$ cat src/rtl/imem_loader.sv
// rtl/imem_loader.sv - boot-time byte-stream loader for instruction memory (optional IMEM_LOADER_CHECKSUM_EN)
module imem_loader #(
    parameter int ADDR_WIDTH = 8
) (
    input  logic                  clk,
    input  logic                  rst_n,
    input  logic                  start,
    input  logic                  byte_valid,
    input  logic [7:0]            byte_data,
    output logic                  byte_ready,
    output logic                  mem_we,
    output logic [ADDR_WIDTH-1:0] mem_addr,
    output logic [31:0]           mem_wdata,
    output logic                  cpu_hold,
    output logic                  busy,
    output logic                  done,
    output logic                  error
);

    typedef enum logic [2:0] {
        S_IDLE,
        S_HDR0,
        S_HDR1,
        S_DATA,
        S_CSUM,
        S_DONE,
        S_ERR
    } state_t;

    state_t                  state;
    logic [7:0]              cnt_lo;
    logic [ADDR_WIDTH-1:0]   last_addr;
    logic [1:0]              byte_idx;
    logic [23:0]             word_buf;
    logic                    last_pend;
`ifdef IMEM_LOADER_CHECKSUM_EN
    logic [7:0]              csum;
`endif

    logic                    accept;
    logic [15:0]             hdr_count;

    assign accept    = byte_valid && byte_ready;
    assign hdr_count = {byte_data, cnt_lo};

    // Loader FSM: header parse, little-endian word assembly, write strobes and status flags
    always_ff @(posedge clk) begin
        if (!rst_n) begin
            state      <= S_IDLE;
            cnt_lo     <= 8'd0;
            last_addr  <= '0;
            byte_idx   <= 2'd0;
            word_buf   <= 24'd0;
            last_pend  <= 1'b0;
            byte_ready <= 1'b0;
            mem_we     <= 1'b0;
            mem_addr   <= '0;
            mem_wdata  <= 32'd0;
            cpu_hold   <= 1'b1;
            busy       <= 1'b0;
            done       <= 1'b0;
            error      <= 1'b0;
`ifdef IMEM_LOADER_CHECKSUM_EN
            csum       <= 8'd0;
`endif
        end else begin
            mem_we <= 1'b0;
            // Address advances in the cycle after each write strobe
            if (mem_we) begin
                mem_addr <= mem_addr + 1'b1;
            end
            case (state)
                S_IDLE, S_DONE, S_ERR: begin
                    if (start) begin
                        state      <= S_HDR0;
                        done       <= 1'b0;
                        error      <= 1'b0;
                        byte_idx   <= 2'd0;
                        mem_addr   <= '0;
                        last_pend  <= 1'b0;
                        cpu_hold   <= 1'b1;
                        busy       <= 1'b1;
                        byte_ready <= 1'b1;
`ifdef IMEM_LOADER_CHECKSUM_EN
                        csum       <= 8'd0;
`endif
                    end
                end
                S_HDR0: begin
                    if (accept) begin
                        cnt_lo <= byte_data;
                        state  <= S_HDR1;
                    end
                end
                S_HDR1: begin
                    if (accept) begin
                        if (hdr_count == 16'd0) begin
                            state      <= S_DONE;
                            done       <= 1'b1;
                            cpu_hold   <= 1'b0;
                            busy       <= 1'b0;
                            byte_ready <= 1'b0;
                        end else if ({16'd0, hdr_count} > (32'd1 << ADDR_WIDTH)) begin
                            state      <= S_ERR;
                            error      <= 1'b1;
                            busy       <= 1'b0;
                            byte_ready <= 1'b0;
                        end else begin
                            // N-1 always fits in ADDR_WIDTH bits once N <= capacity
                            last_addr <= ADDR_WIDTH'(hdr_count - 16'd1);
                            state     <= S_DATA;
                        end
                    end
                end
                S_DATA: begin
                    if (last_pend) begin
                        // Final word's strobe is out this cycle; wrap up the load
                        last_pend <= 1'b0;
`ifdef IMEM_LOADER_CHECKSUM_EN
                        state      <= S_CSUM;
                        byte_ready <= 1'b1;
`else
                        state      <= S_DONE;
                        done       <= 1'b1;
                        cpu_hold   <= 1'b0;
                        busy       <= 1'b0;
`endif
                    end else if (accept) begin
`ifdef IMEM_LOADER_CHECKSUM_EN
                        csum <= csum ^ byte_data;
`endif
                        if (byte_idx == 2'd3) begin
                            mem_wdata <= {byte_data, word_buf};
                            mem_we    <= 1'b1;
                            byte_idx  <= 2'd0;
                            if (mem_addr == last_addr) begin
                                last_pend  <= 1'b1;
                                byte_ready <= 1'b0;
                            end
                        end else begin
                            case (byte_idx)
                                2'd0:    word_buf[7:0]   <= byte_data;
                                2'd1:    word_buf[15:8]  <= byte_data;
                                default: word_buf[23:16] <= byte_data;
                            endcase
                            byte_idx <= byte_idx + 2'd1;
                        end
                    end
                end
`ifdef IMEM_LOADER_CHECKSUM_EN
                S_CSUM: begin
                    if (accept) begin
                        byte_ready <= 1'b0;
                        busy       <= 1'b0;
                        if (byte_data == csum) begin
                            state    <= S_DONE;
                            done     <= 1'b1;
                            cpu_hold <= 1'b0;
                        end else begin
                            state <= S_ERR;
                            error <= 1'b1;
                        end
                    end
                end
`endif
                default: begin
                    state <= S_IDLE;
                end
            endcase
        end
    end

endmodule

$ cat config.mk
export PLATFORM = ihp-sg13g2
export DESIGN_NAME = imem_loader
export DESIGN_NICKNAME = d
export VERILOG_FILES = /design/src/rtl/imem_loader.sv
export SDC_FILE = /design/constraint.sdc
export NUM_CORES = 1
export LEC_CHECK = 0
export ABC_AREA = 1
export BUFFER_PORTS_ARGS = -buffer_cell sg13g2_buf_2
export CORE_MARGIN = 18
export CORE_UTILIZATION = 35
export DETAILED_ROUTE_END_ITERATION = 10
export HOLD_SLACK_MARGIN = 0.15
export SETUP_SLACK_MARGIN = 0.1
export SYNTH_ARGS = -nofsm -noshare
export SYNTH_HDL_FRONTEND = slang
export SYNTH_SLANG_ARGS = --single-unit
$ cat constraint.sdc
create_clock -name clk -period 2.05 [get_ports clk]
set_clock_uncertainty 0.2 [all_clocks]
set_input_delay 0.41 -clock clk [delete_from_list [all_inputs] [get_ports clk]]
set_output_delay 0.41 -clock clk [all_outputs]
set_load 0.02 [all_outputs]
-- Word level (Yosys, flattened, before mapping)
Index checks and enable logic that the tools add are counted.
- input port bits: 12
- register bits: 92
- output and inout bits: 46
- word-level logic and storage cells: 115
- add/subtract/negate cells: 3
- $lt $le $gt $ge: 1
- reductions and logical operators: 23
- muxes and demuxes: 44
- bitwise operators: 8
- eq/ne operators: 20
- operator list (operator ; number):
    AND reduction 5 bit ; 6
    2-to-1 mux 8 bit ; 3
    2-to-1 mux 1 bit ; 23
    inequality test 2 bit (second input constant) ; 11
    2-to-1 mux 3 bit ; 6
    > comparator 16 x 9 -> 1 bit (second input constant) ; 1
    zero test 16 bit ; 1
    AND reduction 4 bit ; 4
    one-hot mux 1 bit (3 select lines) ; 4
    one-hot mux 3 bit (4 select lines) ; 1
    adder 8 x 1 -> 8 bit (second input constant) ; 1
    == test 8 bit ; 1
    2-to-1 mux 2 bit ; 4
    inverter 1 bit ; 8
    AND reduction 8 bit ; 1
    subtractor 8 x 1 -> 8 bit (second input constant) ; 1
    == test 3 x 2 -> 1 bit (second input constant) ; 2
    == test 3 bit (second input constant) ; 2
    one-hot mux 1 bit (2 select lines) ; 2
    one-hot mux 2 bit (2 select lines) ; 1
    AND reduction 2 bit ; 2
    nonzero test 2 bit ; 2
    OR reduction 4 bit ; 1
    == test 3 x 1 -> 1 bit (second input constant) ; 1
    10 further kinds ; 10

-- Logic depth before layout (Yosys ltp)
Gate-level depths: netlist of run 1.
- depth in word-level cells: 6
- depth in mapped cells: 13
- mapped depth without buffers: 13

-- Worst setup path after synthesis of run 1
No wires, ideal clock.
- path kind: input port to flip-flop
- start point: input byte_data[1]
- end point: register last_addr[0]
- cell stages on the path: 8
- slack: 0.469 ns
- arrival time: 1.262 ns
- path through: or3_1 > nor4_1 > nand3_1 > nor2_2 > buf_8 > nand3_1 > nand2_1 > nor2_1
- longest elaborated chain between the ends: 3
- elaborated cells between the ends (all ways): 5
- classes of those cells: 1 x order compare; 2 x bitwise; 2 x reduce/logical
- RTL lines (element ; RTL line ; RTL):
    start: declaration ; 9 ; input logic [7:0] byte_data,
    > comparator 16 x 9 -> 1 bit / zero test 16 bit (equally long branches) ; 103, 97 ;
    inverter 1 bit (no source line) ; -- ;
    AND reduction 4 bit (no source line) (*) ; -- ;
    end signal: assignment ; 110 ; last_addr <= ADDR_WIDTH'(hdr_count - 16'd1);
    end: declaration ; 32 ; logic [ADDR_WIDTH-1:0] last_addr;
Mark *: on every way between the ends. The rest lies on a longest branch, timed or not.
A chain may end at the register's enable or synchronous reset.

-- Final worst setup path of run 1
- start point: input byte_data[6]
- end point: register last_addr[0]
Same word-level chain as after synthesis.

==> flow_summary.json, run 1 <==
{
  "grt_pass1_wl_um": 24710,
  "vias": 3941,
  "syn_avg_cell_area_um2": 15.66,
  "cts.sinks": 92,
  "start_kind": "primary input",
  "status": "finished, violations left",
  "reg2reg_slack_ns": 0.26,
  "synth_area_leaders": "dfrbpq_1, a21oi_1, o21ai_1",
  "numCtsBuffers": 17,
  "register_area_um2": 4507,
  "path_clk_slew_ns": 0.03,
  "multi_input_area_um2": 2656,
  "synth_cell_types": 27,
  "ir_drop_mv": 5.189,
  "overflow": 0,
  "n_antenna_cell": 0,
  "reg2reg_from": "state[1]",
  "dp_hpwl_um": 11220,
  "grt_max_degree": 17,
  "synth_top_cell_by_area": "dfrbpq_1",
  "die_area_um2": 34660,
  "finalSetupTns_ns": 0,
  "rsz0062_at_grt": "yes",
  "drt_first_pass_iters": 4,
  "p_leak_uw": 0.7519,
  "cts_tree": "built",
  "synth_compound_area_share_pct": 17.79,
  "hold_path_depth": 2,
  "powerDensity_nw_per_um2": 431.4,
  "slowest_stage": "dlygate4sd3_1",
  "tightest_slew_ns": 0.2629,
  "cpPeakStageDelay_ns": 0.36,
  "die_y_um": 186.2,
  "io_pins": 58,
  "synth_mux_area_share_pct": 0,
  "required_ns": 2.02,
  "whs_endpoint": "last_addr[0]",
  "grtUsageTotal_pct": 6.198,
  "fill_cells": 1284,
  "violations": "fanout limit",
  "synth_comb_area_leader": "compound AO/OA/AOI/OAI gates",
  "nWellTaps": 0,
  "port_buffers": 57,
  "drc": 0,
  "relSlewSlack_pct": 89.52,
  "detail_route.vias_per_cell": 5.118,
  "yosysWarnings": 1,
  "clockBufferDepth": 2,
  "synth.top_cell.area_share_pct": 57.09,
  "place_congestion": 0.4654,
  "cts-htree-levels": 4,
  "path_class": "in -> reg",
  "grt_pass1_vias": 4030,
  "netlist_instances": 504,
  "syn-cell-area_um2": 7894,
  "dp_slack_ns": 0.1462,
  "die_x_um": 186.2,
  "ys_ff_latch": 92,
  "floorplan.initialDensity_pct": 35.76,
  "synth_xor_area_share_pct": 1.839,
  "crit_buf_inv": 4,
  "worstSetupEndpointType": "flop",
  "timing.rr.end": "mem_wdata[20]",
  "crit_family": "buffers and inverters",
  "antenna_found_initial": 0,
  "drive_above_1_share_pct": 11.95,
  "finalCritPeriodShare_pct": 90.78,
  "cts-root-buf": "buf_8",
  "drtIter0Drc": 204,
  "ant_nets": 0,
  "synth-seq-area-share_pct": 57.09,
  "crit_chain": "dlygate4sd3_1 -> buf_2 -> or2_1 -> nor4_1 -> buf_2 -> nand3_1 -> nor2_2 -> buf_4 -> a21oi_1 -> nor2_1",
  "core_um2": 22080,
  "crit_path_frequent_cell": "buf_2",
  "min_from": "last_addr[0]",
  "rows": 39,
  "worstSetupStartpoint": "byte_data[6]",
  "worstRegToRegCells": 13,
  "yosys.area_share.simple_pct": 13.90,
  "wl_per_cell_um": 20.07,
  "hp-class": "reg -> reg",
  "area_growth_pct": 41.88,
  "insertion_delay_ns": 0.30,
  "setup_violations": 0,
  "post-route-min-period_ns": 1.861,
  "path_max_fanout": 8,
  "drv_fanout": 1,
  "setup_slack_ns": 0.1890,
  "slew_viol_final": 0,
  "crit_arrival_ns": 1.83,
  "fmax_mhz": 537.4,
  "nNetsFinal": 780,
  "hold_violations": 0,
  "wl_um": 15460,
  "drv_cap": 0
}
-- flip-flops by register name, indices dropped and copies added, names as in the netlist --
| register | cells |
|---|---|
| mem_wdata | 32 |
| word_buf | 24 |
| cnt_lo | 8 |
| last_addr | 8 |
| mem_addr | 8 |
| state | 3 |
| byte_idx | 2 |
| busy | 1 |
| byte_ready | 1 |
| cpu_hold | 1 |
| done | 1 |
| error | 1 |
| last_pend | 1 |
| mem_we | 1 |
-- Yosys cell counts --
cell      instances
dfrbpq_1         92
a21oi_1          83
nand2_2           3
buf_4             6
or2_1             1
nand2_1          47
nor2_1           32
buf_1            11
xnor2_1           9
nand3_1          21
tiehi             1
and2_1            1
nor2_2            3
inv_1            90
inv_2             1
nand2b_1          2
nor3_1            9
buf_2             5
nor3_2            2
nor4_1            2
nor2b_1           8
a21o_1            2
xor2_1            1
buf_8             1
o21ai_1          69
or3_1             1
nand4_1           1
-- layout make-up --
| type | instances | area share (%) |
|---|---|---|
| Timing Repair Buffer | 177 | 18.74 |
| Clock buffer | 17 | 6.690 |
| Multi-Input combinational cell | 297 | 23.72 |
| Inverter | 91 | 4.455 |
| Clock inverter | 4 | 0.1944 |
| Sequential cell | 92 | 40.24 |
| Tie cell | 92 | 5.961 |
-- placed cells by master, fill, tap and decap left out --
master          n
a21o_1          2
a21oi_1        83
and2_1          1
buf_1          38
buf_16         16
buf_2          61
buf_4           2
buf_8           1
dfrbpq_1       92
dlygate4sd3_1  76
inv_1          93
inv_2           2
nand2_1        47
nand2_2         3
nand2b_1        1
nand2b_2        1
nand3_1        21
nand4_1         1
nor2_1         31
nor2_2          4
nor2b_1         8
nor3_1          9
nor3_2          2
nor4_1          2
o21ai_1        69
or2_1           1
or3_1           1
tiehi          92
xnor2_1         9
xor2_1          1
-- metrics by stage --
stage	cell area (um^2)	hold slack [ns]	util, %	power [uW]	std cells
3_5_place_dp	9152	0.07830	41.45	3065	671
6_report	11200	0.1422	50.73	4832	770
5_1_grt	11200	0.1583	50.73	5011	770
3_3_place_gp	9152	0.07679	41.45	3054	671
2_1_floorplan	8555	0.06749	-	2929	595
4_1_cts	11160	0.1517	50.57	4858	768
-- cells by family after synthesis --
family	count (synthesis)
buf+inv	114
other cells	1
compound gates	154
xor+xnor	10
simple gates	133
flops	92
-- worst min-delay path: cells and delay by family (launching register included) --
family | cells | cell delay [ns]
AO/OA/AOI/OAI | 1 | 0.07
flip-flops | 1 | 0.19
AND/OR/NAND/NOR | 1 | 0.05
-- report_power, final --
group	internal (uW)	switching, uW
logic	207	335
registers	2530	28.6
clock network	1170	554
-- routing by layer --
| metal | vias up | routed length [um] | track usage [%] |
|---|---|---|---|
| Metal1 | 2137 | - | - |
| Metal2 | 1729 | 8835 | 16.67 |
| Metal3 | 75 | 6062 | 8.900 |
| Metal4 | 0 | 559 | 0.09086 |
| Metal5 | - | 0 | 0 |
-- how the worst max path moves through the flow --
| stage | end | slack (ns) | depth (start not counted) |
|---|---|---|---|
| 6_report | last_addr[0] | 0.19 | 10 |
| 4_1_cts | last_addr[0] | 0.12 | 10 |
| 2_1_floorplan | last_addr[0] | 0.47 | 8 |
| 5_1_grt | mem_wdata[10] | 0.09 | 13 |
| 3_3_place_gp | last_addr[6] | 0.20 | 10 |
| 3_5_place_dp | mem_wdata[20] | 0.15 | 13 |
-- timing repair --
| item | in CTS | in global routing |
|---|---|---|
| resized for setup | 0 | 7 |
| hold buffers | 76 | 0 |
| endpoints found under the setup margin | 0 | 49 |
| setup buffers | 0 | 2 |
| hold endpoints to repair | 71 | 0 |
Power figures use the tool's default switching activity.
==> inputs of run 2 (changes only) <==
==> constraint.sdc (replaced) <==
create_clock -name clk -period 2.05 [get_ports clk]
set_clock_uncertainty 0.2 [all_clocks]
set_input_delay 0.205 -clock clk [delete_from_list [all_inputs] [get_ports clk]]
set_output_delay 0.205 -clock clk [all_outputs]
set_load 0.02 [all_outputs]
==> run 2 against run 1 <==
Compared with the run above:
- the run still ends with fanout limit unresolved
- global-route usage up 0.10 points
- combinational power up 7.4%
- count of clock-buffer cells in the layout unchanged
- worst setup slack better by 0.13 ns
- via count up 3.3%
- first-iteration DRC count down 2.5%
- worst hold slack better by 0.0018 ns
- total power up 0.67%
- die area unchanged
- critical endpoint is now mem_wdata[20]
- largest cell class unchanged
- largest power group unchanged
- highest routed layer unchanged
==> flow_summary.json, run 2 (same netlist as run 1, synthesis figures left out) <==
{
  "cts-htree-levels": 4,
  "metal4_usage_pct": 0.1817,
  "p_total_uw": 4865,
  "drv_fanout": 1,
  "tightest_slew_ns": 0.3080,
  "grt_pass1_wl_um": 25090,
  "n_antenna_cell": 0,
  "grt_pass1_vias": 4122,
  "largest-register": "mem_wdata",
  "fin_area_um2": 11500,
  "cts_tree": "built",
  "switching_share_pct": 18.92,
  "rsz0062_at_grt": "no",
  "hold_violations": 0,
  "crit_family": "buffers and inverters",
  "p_comb_share_pct": 12.0,
  "area_growth_pct": 45.65,
  "wl_um": 15550,
  "insertion_delay_ns": 0.30,
  "slew_viol_final": 0,
  "drtIter0Drc": 199,
  "die_area_um2": 34660,
  "nNetsFinal": 799,
  "timing.rr.end": "mem_wdata[20]",
  "switching_power_uw": 920.5,
  "worstSetupStartpoint": "state[1]",
  "drc": 0,
  "powerDensity_nw_per_um2": 423.1,
  "drv_cap": 0,
  "rows": 39,
  "busiest_layer": "Metal2",
  "crit_cells": 13,
  "path_clk_slew_ns": 0.03,
  "cts-root-buf": "buf_8",
  "hp-class": "reg -> reg",
  "fmax_mhz": 576.8,
  "cpPeakStageDelay_ns": 0.20,
  "place_congestion": 0.4723,
  "die_x_um": 186.2,
  "p_seq_share_pct": 52.7,
  "crit_arrival_ns": 1.70,
  "crit_chain": "inv_1 -> nor2_2 -> inv_1 -> nor2_1 -> inv_1 -> nor2_2 -> inv_1 -> nor2_2 -> nand2b_2 -> buf_4 -> buf_8 -> buf_1 -> a21oi_1",
  "finalCritPeriodShare_pct": 84.57,
  "post-route-min-period_ns": 1.734,
  "finalSetupTns_ns": 0,
  "ant_nets": 0,
  "clockPowerShare_pct": 35.4,
  "largest_reg_flops": 32,
  "stdcell_count": 789,
  "drt_first_pass_iters": 4,
  "drive_above_1_share_pct": 11.91,
  "status": "finished, violations left",
  "reg2reg_slack_ns": 0.32,
  "cts.sinks": 92,
  "required_ns": 2.02,
  "crit_path_frequent_cell": "inv_1",
  "grtUsageTotal_pct": 6.298,
  "path_max_fanout": 8,
  "final_common_cell": "inv_1",
  "placed_area_um2": 9166,
  "grt_max_degree": 17,
  "worstSetupEndpointType": "flop",
  "endpoint": "mem_wdata[20]",
  "setup_violations": 0,
  "dp_hpwl_um": 11010,
  "overflow": 0,
  "antenna_found_initial": 0,
  "die_y_um": 186.2,
  "nWellTaps": 0,
  "vias": 4070,
  "final_cell_mix": "inv_1, dfrbpq_1, tiehi, dlygate4sd3_1, a21oi_1",
  "ir_drop_mv": 7.547,
  "wl_per_cell_um": 19.71,
  "use_metal2_pct": 16.58,
  "hold_slack_ns": 0.1440,
  "dp.cells": 668,
  "reg2reg_from": "state[1]",
  "worstRegToRegCells": 13,
  "violations": "fanout limit",
  "core_um2": 22080,
  "crit_buf_inv": 7,
  "p_leak_uw": 0.7366,
  "start_kind": "flop",
  "port_buffers": 57,
  "internal_power_uw": 3943,
  "path_class": "reg -> reg",
  "numCtsBuffers": 17,
  "use_metal3_pct": 9.255,
  "floorplan.initialDensity_pct": 35.76,
  "io_pins": 58,
  "slowest_stage": "dfrbpq_1",
  "top_regs": "mem_wdata: 32 flops, word_buf: 24 flops",
  "clockBufferDepth": 2,
  "relSlewSlack_pct": 87.72,
  "detail_route.vias_per_cell": 5.158
}
run 2: cell count changes in the layout (fill, tap and decap cells not counted):
cell,before,now
inv_1,93,94
buf_2,61,58
nor2_2,4,5
buf_4,2,5
nor2_1,31,30
inv_2,2,1
dlygate4sd3_1,76,88
buf_1,38,43
buf_8,1,3
run 2: worst min path at each step:
stage / slack [ns] / start / end / cells after the start
floorplan: 0.07 / word_buf[15] / word_buf[15] / 2
global placement: 0.08 / mem_wdata[30] / mem_wdata[30] / 2
detailed placement: 0.08 / mem_wdata[30] / mem_wdata[30] / 2
CTS: 0.15 / word_buf[3] / mem_wdata[3] / 2
global route: 0.16 / word_buf[18] / mem_wdata[18] / 2
finish: 0.14 / word_buf[18] / mem_wdata[18] / 2
run 2: layout make-up:
class / instances / area (um^2)
Clock inverter: 4 / 21.77
Inverter: 91 / 497.1
Clock buffer: 17 / 749.3
Fill cell: 1259 / 10580
Timing Repair Buffer: 196 / 2395
Sequential cell: 92 / 4507
Tie cell: 92 / 667.7
Multi-Input combinational cell: 297 / 2660
run 2: per-layer routing:
layer   share of wire (%)  wire, um
Metal2                 58      8960
Metal3                 39      6138
Metal4                2.9       453
Metal5                  0         0
run 2: what timing repair did:
| item | CTS | global route |
|---|---|---|
| resized for setup | 0 | 3 |
| setup buffers | 0 | 12 |
| endpoints found under the hold margin | 79 | 0 |
| hold buffers | 88 | 0 |
| setup endpoints to repair | 0 | 48 |
run 2: power groups by stage:
stage	clock, uW	combinational, uW	sequential, uW
6_report	1720	582	2560
5_1_grt	1830	652	2570
4_1_cts	1760	547	2560
3_5_place_dp	0	475	2590
3_3_place_gp	0	469	2590
2_1_floorplan	0	327	2600
run 2: metrics by stage:
stage          setup WS [ns]  utilization (%)
2_1_floorplan         0.4718                -
3_3_place_gp          0.1817            41.52
3_5_place_dp          0.1112            41.52
4_1_cts               0.1089            51.52
5_1_grt               0.1315            52.08
6_report              0.3163            52.08
run 2: worst register-to-register path: stages (launching register included):
cell      delay, ns
dfrbpq_1       0.20
inv_1          0.07
nor2_2         0.09
inv_1          0.06
nor2_1         0.08
inv_1          0.11
nor2_2         0.10
inv_1          0.08
nor2_2         0.10
nand2b_2       0.12
buf_4          0.13
buf_8          0.09
buf_1          0.11
a21oi_1        0.09
==> inputs of run 3 (changes only) <==
==> constraint.sdc (replaced) <==
create_clock -name clk -period 1.6 [get_ports clk]
set_clock_uncertainty 0.2 [all_clocks]
set_input_delay 0.16 -clock clk [delete_from_list [all_inputs] [get_ports clk]]
set_output_delay 0.16 -clock clk [all_outputs]
set_load 0.02 [all_outputs]
==> run 3 against run 2 <==
Compared with the run above:
- the run ends with fanout limit, setup timing unresolved
- non-clock buffer count rose by 45
- worst hold slack gained 0.0032 ns
- utilization up 4.2 points
==> flow_summary.json, run 3 (same netlist as run 1, synthesis figures left out) <==
{
  "die_area_um2": 34660,
  "drv_cap": 0,
  "drtIter0Drc": 354,
  "ant_nets": 0,
  "antenna_found_initial": 0,
  "status": "finished, violations left",
  "placed_area_um2": 9424,
  "cpPeakStageDelay_ns": 0.19,
  "dp_hpwl_um": 11510,
  "largest-register": "mem_wdata",
  "grt_pass1_wl_um": 27010,
  "drt_first_pass_iters": 4,
  "powerDensity_nw_per_um2": 522.9,
  "nWellTaps": 0,
  "port_buffers": 57,
  "worstSetupEndpointType": "flop",
  "crit_path_frequent_cell": "nand3_1",
  "reg2reg_from": "cnt_lo[0]",
  "nNetsFinal": 844,
  "required_ns": 1.58,
  "path_clk_slew_ns": 0.03,
  "cts-htree-levels": 4,
  "largest_reg_flops": 32,
  "slowest_stage": "dfrbpq_2",
  "setup_slack_ns": -0.005112,
  "die_y_um": 186.2,
  "relSlewSlack_pct": 91.20,
  "final_common_cell": "tiehi",
  "slew_viol_final": 0,
  "core_um2": 22080,
  "drv_fanout": 1,
  "endpoint": "last_addr[5]",
  "cts.sinks": 92,
  "insertion_delay_ns": 0.29,
  "floorplan.initialDensity_pct": 35.76,
  "violations": "fanout limit, setup timing",
  "place_congestion": 0.4554,
  "grtUsageTotal_pct": 6.766,
  "path_max_fanout": 6,
  "detail_route.vias_per_cell": 5.253,
  "area_growth_pct": 57.46,
  "worstSetupStartpoint": "cnt_lo[0]",
  "grt_pass1_vias": 4198,
  "grt_max_degree": 17,
  "tightest_slew_ns": 0.2207,
  "numCtsBuffers": 17,
  "finalCritPeriodShare_pct": 100.3,
  "worstRegToRegCells": 11,
  "cts_tree": "built",
  "hold_slack_ns": 0.1472,
  "rsz0062_at_grt": "yes",
  "rows": 39,
  "wl_per_cell_um": 21.46,
  "crit_cells": 11,
  "crit_chain": "nor2_2 -> nand3_1 -> nor3_2 -> nand3_1 -> nand2_1 -> nand3_1 -> nor2_2 -> buf_2 -> nand3_1 -> nand2_1 -> nor2_1",
  "ir_drop_mv": 5.999,
  "final_cell_mix": "tiehi, dfrbpq_1, inv_1, dlygate4sd3_1",
  "hold_violations": 0,
  "fmax_mhz": 623.0,
  "setup_violations": 1,
  "path_class": "reg -> reg",
  "post-route-min-period_ns": 1.605,
  "start_kind": "flop",
  "n_antenna_cell": 0,
  "crit_buf_inv": 1,
  "io_pins": 58,
  "vias": 4439,
  "overflow": 0,
  "fin_area_um2": 12430,
  "cts-root-buf": "buf_8",
  "p_leak_uw": 0.7071,
  "crit_family": "simple AND/OR/NAND/NOR gates",
  "drive_above_1_share_pct": 18.22,
  "drc": 0,
  "reg2reg_slack_ns": -0.005,
  "top_regs": "mem_wdata: 32 flops, word_buf: 24 flops",
  "die_x_um": 186.2,
  "crit_arrival_ns": 1.58,
  "wl_um": 18130,
  "hp-class": "reg -> reg",
  "clockBufferDepth": 2,
  "timing.rr.end": "last_addr[5]"
}
## run 3: through the flow
stage | setup WS [ns] | utilization [%] | instances | total power (uW) | TNS (ns)
6_report | -0.005112 | 56.30 | 845 | 6500 | -0.005112
5_1_grt | -0.1110 | 56.30 | 845 | 6717 | -0.8325
4_1_cts | 0.07772 | 53.25 | 822 | 6391 | 0
3_5_place_dp | -0.07675 | 42.69 | 696 | 3960 | -0.3114
3_3_place_gp | -0.05307 | 42.62 | 694 | 3940 | -0.2886
2_1_floorplan | 0.03501 | - | 595 | 3754 | 0
## run 3: worst min-delay path, delay by kind of cell, from the launching register on
family	cells	cell delay [ns]
flip-flops	1	0.18
AO/OA/AOI/OAI	2	0.13
## run 3: timing repair
item | 4_1_cts | 5_1_grt
hold buffers | 83 | 0
pin swaps | 3 | 23
endpoints found under the setup margin | 65 | 70
setup buffers | 11 | 23
gates resized for setup | 14 | 67
hold endpoints to repair | 88 | 0
## run 3: how the worst min path moves through the flow
stage,from,to,slack (ns),cells after the start
2_1_floorplan,word_buf[15],word_buf[15],0.07,2
6_report,word_buf[17],mem_wdata[17],0.15,2
5_1_grt,word_buf[17],mem_wdata[17],0.16,2
3_5_place_dp,mem_wdata[1],mem_wdata[1],0.08,2
4_1_cts,word_buf[7],mem_wdata[7],0.15,2
3_3_place_gp,mem_wdata[5],mem_wdata[5],0.08,2
## run 3: area by class of cell
class                   instances  area, um^2
clock buffers                  28       829.2
clock inverters                 4       21.77
fillers                      1153        9647
inverters                      91       517.1
multi-input cells             297        2747
flip-flops and latches         92        4518
tie cells                      92       667.7
repair buffers                241        3130
## run 3: where the power goes
part / internal (uW) / switching, uW / total [uW]
clock: 1580 / 736 / 2320
sequential: 3250 / 38.3 / 3290
combinational: 372 / 522 / 894
## run 3: metal layers
metal | track usage [%] | up-vias | wire (um)
Metal5 | 0 | - | 0
Metal4 | 0.1428 | 0 | 877
Metal3 | 8.900 | 160 | 6438
Metal2 | 19.20 | 1992 | 10820
Metal1 | - | 2287 | -
